<file path="config.mk">
export PLATFORM = ihp-sg13g2
export DESIGN_NAME = dma_burst_controller
export DESIGN_NICKNAME = d
export VERILOG_FILES = /design/src/rtl/dma_burst_controller.sv
export SDC_FILE = /design/constraint.sdc
export NUM_CORES = 1
export LEC_CHECK = 0
export BUFFER_PORTS_ARGS = -buffer_cell sg13g2_buf_2
export CAP_MARGIN = 20
export CORE_MARGIN = 35
export CORE_UTILIZATION = 48
export CTS_CLUSTER_DIAMETER = 150
export DETAILED_ROUTE_END_ITERATION = 16
export PLACE_DENSITY = 0.78
export SLEW_MARGIN = 30
export SYNTH_ARGS = -nofsm -noshare
export SYNTH_HDL_FRONTEND = slang
export SYNTH_SLANG_ARGS = --single-unit
export TNS_END_PERCENT = 5
</file>
<file path="constraint.sdc">
create_clock -name clk -period 3.2 [get_ports clk]
set_input_delay 0.64 -clock clk [delete_from_list [all_inputs] [get_ports clk]]
set_output_delay 0.64 -clock clk [all_outputs]
set_load 0.02 [all_outputs]
</file>
<file path="src/rtl/dma_burst_controller.sv">
// DMA engine that moves a device buffer into data memory in 4-word bursts.
// It arbitrates for the bus via BR/BG, can release the bus between bursts, and signals completion with dma_end_int.
module dma_burst_controller #(
  parameter int WORD_SIZE   = 16,
  parameter int BURST_WORDS = 4,
  parameter int STEAL_GAP   = 1
) (
  input  logic                            clk,
  input  logic                            reset,
  input  logic                            cmd,
  input  logic [WORD_SIZE-1:0]            cmd_addr,
  input  logic [WORD_SIZE-1:0]            cmd_len,
  input  logic                            BG,
  output logic                            BR,
  input  logic [BURST_WORDS*WORD_SIZE-1:0] dev_data,
  output logic [WORD_SIZE-1:0]            dev_idx,
  output logic [WORD_SIZE-1:0]            d_address,
  output logic [BURST_WORDS*WORD_SIZE-1:0] d_data,
  output logic                            d_writeM,
  input  logic                            doneWrite_d,
  output logic                            busy,
  output logic                            dma_end_int
);

  localparam int W  = WORD_SIZE;
  localparam int DW = BURST_WORDS * WORD_SIZE;
  localparam int GW = (STEAL_GAP > 2) ? $clog2(STEAL_GAP) : 1;
  localparam logic [GW-1:0] GAP_LOAD = GW'((STEAL_GAP > 0) ? STEAL_GAP - 1 : 0);

  typedef enum logic [2:0] {
    S_IDLE,
    S_REQ,
    S_XFER,
    S_NEXT,
    S_GAP,
    S_DONE
  } state_t;

  state_t          state_q, state_d;
  logic [W-1:0]    base_q, base_d;
  logic [W-1:0]    nbursts_q, nbursts_d;
  logic [W-1:0]    k_q, k_d;
  logic [GW-1:0]   gap_q, gap_d;
  logic            br_q, br_d;
  logic            wr_q, wr_d;
  logic            busy_q, busy_d;
  logic            end_q, end_d;
  logic [W-1:0]    addr_q, addr_d;
  logic [DW-1:0]   data_q, data_d;
  logic [W-1:0]    cmd_nbursts;
  logic            xfer_entry;

  // A partial final burst still occupies a whole burst slot.
  assign cmd_nbursts = {2'b00, cmd_len[W-1:2]} + {{(W-1){1'b0}}, |cmd_len[1:0]};

  // NOTE: memories and state use non-blocking assignments so every flop samples
  // the pre-edge values; blocking here would create order-dependent simulation.
  always_ff @(posedge clk or posedge reset) begin
    if (reset) begin
      state_q   <= S_IDLE;
      base_q    <= '0;
      nbursts_q <= '0;
      k_q       <= '0;
      gap_q     <= '0;
      br_q      <= 1'b0;
      wr_q      <= 1'b0;
      busy_q    <= 1'b0;
      end_q     <= 1'b0;
      addr_q    <= '0;
      data_q    <= '0;
    end else begin
      state_q   <= state_d;
      base_q    <= base_d;
      nbursts_q <= nbursts_d;
      k_q       <= k_d;
      gap_q     <= gap_d;
      br_q      <= br_d;
      wr_q      <= wr_d;
      busy_q    <= busy_d;
      end_q     <= end_d;
      addr_q    <= addr_d;
      data_q    <= data_d;
    end
  end

  // NOTE: every comb output gets a default first, so no path leaves it unassigned
  // and no latch is inferred.
  always_comb begin
    state_d   = state_q;
    base_d    = base_q;
    nbursts_d = nbursts_q;
    k_d       = k_q;
    gap_d     = gap_q;
    unique case (state_q)
      S_IDLE: begin
        if (cmd) begin
          base_d    = cmd_addr;
          nbursts_d = cmd_nbursts;
          k_d       = '0;
          state_d   = (cmd_nbursts == '0) ? S_DONE : S_REQ;
        end
      end
      S_REQ: begin
        if (BG) state_d = S_XFER;
      end
      S_XFER: begin
        // A completed write wins over a simultaneous grant loss.
        if (doneWrite_d) begin
          k_d = k_q + W'(1);
          if (k_q + W'(1) == nbursts_q) begin
            state_d = S_DONE;
          end else if (STEAL_GAP == 0) begin
            state_d = S_NEXT;
          end else begin
            state_d = S_GAP;
            gap_d   = GAP_LOAD;
          end
        end else if (!BG) begin
          state_d = S_REQ;
        end
      end
      S_NEXT: begin
        state_d = BG ? S_XFER : S_REQ;
      end
      S_GAP: begin
        if (gap_q == '0) state_d = S_REQ;
        else             gap_d   = gap_q - GW'(1);
      end
      S_DONE: begin
        state_d = S_IDLE;
      end
      default: begin
        state_d = S_IDLE;
      end
    endcase
  end

  // Outputs are decoded from the next state so they appear as registered values
  // in the same cycle the FSM enters that state.
  always_comb begin
    br_d       = (state_d == S_REQ) || (state_d == S_XFER) || (state_d == S_NEXT);
    wr_d       = (state_d == S_XFER);
    busy_d     = (state_d != S_IDLE) && (state_d != S_DONE);
    end_d      = (state_d == S_DONE);
    xfer_entry = (state_d == S_XFER) && (state_q != S_XFER);
    addr_d     = xfer_entry ? base_q + (k_q << 2) : addr_q;
    data_d     = xfer_entry ? dev_data : data_q;
  end

  assign BR          = br_q;
  assign d_writeM    = wr_q;
  assign busy        = busy_q;
  assign dma_end_int = end_q;
  assign d_address   = addr_q;
  assign d_data      = data_q;
  assign dev_idx     = k_q;

endmodule

</file>
==> results of run 1 <==
==> metal layers <==
layer | GRT usage (%) | part of all wire, %
Metal5 | 0 | 0
Metal4 | 0.166 | 2.9
Metal3 | 12.3 | 48
Metal2 | 16.9 | 49
==> logic make-up (layout without fill, tap and decap cells) <==
family	count (synthesis)	in the layout	synth area share [%]
flip-flops	133	133	54.6
AND/OR/NAND/NOR	174	174	13.2
AO/OA/AOI/OAI	103	103	8.38
XOR/XNOR	52	52	6.33
buffers and inverters	62	329	4.03
multiplexers	88	88	13.4
==> state kept, by name, summed over array words and instances (netlist names) <==
register     flops
dma_end_int      1
busy             1
d_address       16
state_q          3
base_q          16
nbursts_q       15
BR               1
dev_idx         16
d_data          64
==> per-stage QoR <==
stage	hold WS (ns)	setup WS, ns	power, uW	util [%]	cells
3_3_place_gp	0.274	1.09	5440	57.9	825
4_1_cts	0.286	1.08	7640	64.3	879
2_1_floorplan	0.270	0.0797	4730	-	612
3_5_place_dp	0.278	0.992	5520	57.9	825
6_report	0.280	1.05	7590	64.3	879
5_1_grt	0.299	0.825	7920	64.3	879
==> power by group through the flow <==
stage	registers, uW	clock network (uW)	logic, uW
2_1_floorplan	3770	0	961
3_3_place_gp	3520	0	1920
3_5_place_dp	3560	0	1960
4_1_cts	3550	2100	1980
5_1_grt	3610	2190	2120
6_report	3550	2090	1960
==> layout by cell type, fill, tap and decap left out, drive strengths merged <==
cell type,instances
and3,3
nand4,6
or2,4
mux2,88
or3,4
and2,11
a21oi,23
xor2,18
nand2,49
o21ai,62
buf,310
a22oi,6
and4,6
a221oi,6
nor2b,6
xnor2,34
nand3,16
nand3b,8
dfrbpq,133
inv,19
nor4,14
nand2b,5
a21o,6
nor2,32
or4,2
nor3,8
==> tightest hold or removal path, cell delays in order (launching register included) <==
cell      delay, ns
dfrbpq_1       0.17
nand2_1        0.04
o21ai_1        0.04
==> worst paths after layout <==
check,from,endpoint,slack (ns),cells past startpoint
max,dev_idx[0]$_DFFE_PP0P_,busy$_DFF_PP0_,1.05,9
min,d_address[12]$_DFFE_PP0P_,d_address[12]$_DFFE_PP0P_,0.28,2
max reg2reg,dev_idx[0]$_DFFE_PP0P_,busy$_DFF_PP0_,1.05,9
min reg2reg,d_address[12]$_DFFE_PP0P_,d_address[12]$_DFFE_PP0P_,0.28,2
max in group asynchronous,reset,nbursts_q[7]$_DFFE_PP0P_,1.85,5
min in group asynchronous,reset,d_data[22]$_DFFE_PP0P_,0.59,2
==> final cells by class <==
type,instances,area share [%]
Sequential cell,133,42.6
Multi-Input combinational cell,417,32.2
Timing Repair Buffer,261,14.7
Clock buffer,49,9.82
Inverter,14,0.498
Clock inverter,5,0.178
==> out/metrics.cfg, run 1 <==
[outcome]
status=finished with violations
violations=max-fanout violations

[power]
ir_worst_vdd_mv=6.26
p_sw_uw=1960
netSwitchingFraction_pct=25.8
seq_power_share_pct=46.7
power.share.clock_pct=27.5
p_per_area_nw_per_um2=496
p_leak_uw=0.661
p_int_uw=5630
power_frac_comb_pct=25.8

[die]
taps=0
die_h_microns=228
die_w_microns=228
initial_core_util_pct=50.1
std_cell_rows=40
core_sq_um=23800
fp.dieArea_sq_um=51800
ios=201

[logic_synthesis]
yosys.cell_types.count=31
ys_ff_latch=133
syn_nets=713
synth_cells=612
synth_top_area_cell=dfrbpq_1
yosysWarnings=1
synth.area.top_cells=dfrbpq_1, mux2_1, o21ai_1, xnor2_1, nand2_1
synth_area_per_cell_sq_um=19.5
synth_commonest_cells=dfrbpq_1, mux2_1, o21ai_1
ys_seq_area_share_pct=54.6
synth_top_area_share_pct=54.6
syn_area_sq_um=11900
synth.most_common_cell=dfrbpq_1
synth_ff_type=dfrbpq_1

[grt]
grt_antenna_before_repair=0
grt_usage_pct=7.23
grt_overflow=0
grt_pass1_wl_mm=42.0
first_global_vias=5503
grt_max_degree=17

[cts]
cts_tree=built
clock_latency_ns=0.37
cts_made_buffers=49
h-tree-depth=5
postCtsSetupBuffers=0
path_clk_slew_ns=0.02
cts_root_buffer=buf_8
postCtsHoldBufs=0
clkSinkCount=133
clock_path_buffers=3
ctsResizeCount=0

[critical_path]
crit_required_ns=3.43
cp.arrival_ns=2.38
crit_path_frequent_cell=a22oi_1
crit_path_end_kind=flop
critPathMaxStageDelay_ns=0.38
path_cells=nand4_1 > nor4_2 > and2_1 > xnor2_1 > a22oi_1 > nor4_1 > a22oi_1 > a22oi_1 > a21oi_1
cp-start-kind=flop
cp_max_fo=8
path_delay_family=simple AND/OR/NAND/NOR gates
critPathKind=flop to flop
cp.buffers_inverters=0
crit_slowest_cell=nor4_2

[timing]
period_share_pct=67.1
max_slew_margin_pct=85.2
skew_ns=0.00828
setup_tns_ns=0
final-max-slew-violation-count=0
drv_fanout=1
worst_slew_pin_slew_ns=0.371
rsz0062_at_grt=no
fmax_ghz=0.466
setup-violations-final=0
finalHoldViolations=0
fin_crit_ns=2.15

[route]
first_iter_violations=195
viasPerCell=6.16
metal2Wirelength_mm=14.1
wire_per_inst_microns=32.9
metal3_length_mm=13.9
drcViolationCount=0
routed_wl_mm=28.9
wl_metal4_microns=832
vias=5412
postRouteAntennaNets=0
drtPass1Iterations=4

[layout]
nNetsFinal=977
layout-drive-gt1-share_pct=28.6
fillCellCount=1105
final_area_sq_um=15300
areaGrowthSynthToFinish_pct=28.4
multi_input_area_sq_um=4930
seq_area_sq_um=6520
diodes=0

[placement]
port_buffers=200
gp_congestion=0.616
place_area_sq_um=13800
dp_hpwl_mm=23.3

[worst_hold_path]
worstHoldPathType=flop to flop

[run]
drv_cap=0

(Power assumes the default switching activity.)
==> inputs of run 2 (changes only) <==
Settings changed: CORE_UTILIZATION 48 to 50.
Clock period 3.2 ns to 2.1 ns, I/O delays scaled along.
==> run 2 against run 1 <==
  * The flow still finishes with violations (max-fanout violations)
  * Largest cell class unchanged
  * Worst setup slack worse by 0.84 ns
  * Final cell count increased by 1.3%
  * Critical endpoint unchanged
  * Clock skew is essentially flat
==> out/metrics.cfg, run 2 (synthesis gave the netlist of run 1 again) <==
[grt]
grt_antenna_before_repair=0  ; unchanged
grt_max_degree=17  ; unchanged
grt_pass1_wl_mm=42.5  ; +1.1%
grt_usage_pct=7.37  ; +0.14 points
first_global_vias=5506  ; +0.055%
grt_overflow=0  ; unchanged

[route]
drtPass1Iterations=6  ; +2
wire_per_inst_microns=32.3  ; -1.7%
vias=5439  ; +0.50%
wl_metal4_microns=688  ; -17%
drcViolationCount=0  ; unchanged
first_iter_violations=293  ; +50%
viasPerCell=6.11  ; -0.74%
metal2Wirelength_mm=15.3  ; +8.4%
metal3_length_mm=12.7  ; -8.6%
postRouteAntennaNets=0  ; unchanged
routed_wl_mm=28.8  ; -0.51%

[power]
power_frac_comb_pct=26.1  ; +0.3 points
p_leak_uw=0.619  ; -6.3%
p_per_area_nw_per_um2=750  ; +51%
power_uw=11600  ; +53%
netSwitchingFraction_pct=25.6  ; -0.21 points
power.share.clock_pct=27.3  ; -0.2 points
p_sw_uw=2970  ; +52%
seq_power_share_pct=46.5  ; -0.2 points
p_int_uw=8630  ; +53%
ir_worst_vdd_mv=8.17  ; +30%

[critical_path]
cp_max_fo=7  ; -1
crit_required_ns=2.34  ; -1.09 ns
cp-start-kind=flop
critPathKind=flop to flop
cp.arrival_ns=2.13  ; -0.25 ns
worstReg2RegStart=dev_idx[0]$_DFFE_PP0P_
crit_path_end_kind=flop
cp-startpoint=dev_idx[0]$_DFFE_PP0P_

[timing]
period_share_pct=90.1  ; +23 points
final-max-slew-violation-count=0  ; unchanged
fin_crit_ns=1.89  ; -0.256 ns
worst_slew_pin_slew_ns=0.437  ; +0.0658 ns
setup-violations-final=0  ; unchanged
max_slew_margin_pct=82.6  ; -2.6 points
skew_ns=0.00804  ; -0.000237 ns
rsz0062_at_grt=no
fmax_ghz=0.529  ; +14%
finalHoldViolations=0  ; unchanged
drv_fanout=1  ; unchanged
setup_tns_ns=0  ; unchanged

[outcome]
violations=max-fanout violations
status=finished with violations

[cts]
cts_made_buffers=49  ; unchanged
cts_root_buffer=buf_8
h-tree-depth=5  ; unchanged
ctsResizeCount=0  ; unchanged
clkSinkCount=133  ; unchanged
path_clk_slew_ns=0.02  ; about the same
clock_path_buffers=3  ; unchanged
cts_tree=built
clock_latency_ns=0.37  ; about the same

[layout]
diodes=0  ; unchanged
final_cell_mix=buf_2, dfrbpq_1, mux2_1
largest_reg_flops=64  ; unchanged
fin_cells=890  ; +1.3%
fin_util_pct=66.4  ; +2.1 points
layout_commonest_cell=buf_2
nNetsFinal=988  ; +1.1%
areaGrowthSynthToFinish_pct=29.8
layout-drive-gt1-share_pct=30.1  ; +1.6 points
final_area_sq_um=15500  ; +1.1%

[placement]
place_area_sq_um=13900  ; +1.1%
port_buffers=200  ; unchanged
dp.cells=835  ; +1.2%
gp_congestion=0.595  ; -3.4%
dp_hpwl_mm=23.2  ; -0.60%

[die]
die_h_microns=224  ; -1.4%
ios=201  ; unchanged
die_w_microns=224  ; -1.4%
fp.dieArea_sq_um=50400  ; -2.8%
initial_core_util_pct=51.2  ; +1.1 points
taps=0  ; unchanged
core_sq_um=23300  ; -2.1%
std_cell_rows=40  ; unchanged

[run]
drv_cap=0  ; unchanged

[worst_hold_path]
hp-start=BG
worstHoldPathType=input port to flop

[run 2: cell count changes in the layout (fill, tap and decap cells not counted), sizes merged]
cell	before	now
buf	310	321
[run 2: area by class of cell]
class,count,area (sq um)
inverters,14,78.0
clock inverters,5,27.2
repair buffers,272,2420
fillers,1068,7820
clock buffers,49,1500
multi-input cells,417,4930
flip-flops and latches,133,6520
[run 2: worst paths after layout]
path                                       endpoint  slack (ns)  cells after the start
max                                  busy$_DFF_PP0_        0.21                      9
min                            state_q[1]$_DFF_PP0_        0.23                      2
max reg2reg                          busy$_DFF_PP0_        0.21                      9
min reg2reg                d_address[7]$_DFFE_PP0P_        0.28                      2
max in group asynchronous    dev_idx[0]$_DFFE_PP0P_        1.19                      5
min in group asynchronous   dev_idx[12]$_DFFE_PP0P_        0.46                      3
[run 2: routing by layer]
layer	GRT usage [%]	part of all wire [%]
Metal4	0	2.4
Metal3	11.7	44
Metal5	0	0
Metal2	18.4	53
[run 2: critical path, cell delays in order (launching register included)]
cell	delay, ns
dfrbpq_1	0.24
nand4_1	0.27
nor4_2	0.30
and2_1	0.22
xnor2_1	0.12
a22oi_1	0.07
nor4_1	0.20
a22oi_1	0.17
a22oi_1	0.12
a21oi_1	0.05
[run 2: what timing repair did]
| item | 4_1_cts | 5_1_grt |
|---|---|---|
| endpoints found under the setup margin | 0 | 3 |
| setup buffers | 0 | 1 |
| hold buffers | 0 | 0 |
[run 2: stage by stage]
stage	worst slack [ns]	hold WS, ns
floorplan	0.250	0.270
global placement	0.267	0.273
detailed placement	0.182	0.277
CTS	0.174	0.204
global route	0.00967	0.204
finish	0.208	0.226
[run 2: power groups by stage]
stage	clock network, uW	logic (uW)	registers (uW)
final	3170	3030	5400
after global routing	3330	3280	5490
after CTS	3190	3060	5410
after detailed placement	0	3030	5420
after global placement	0	2960	5360
after floorplan	0	1460	5730
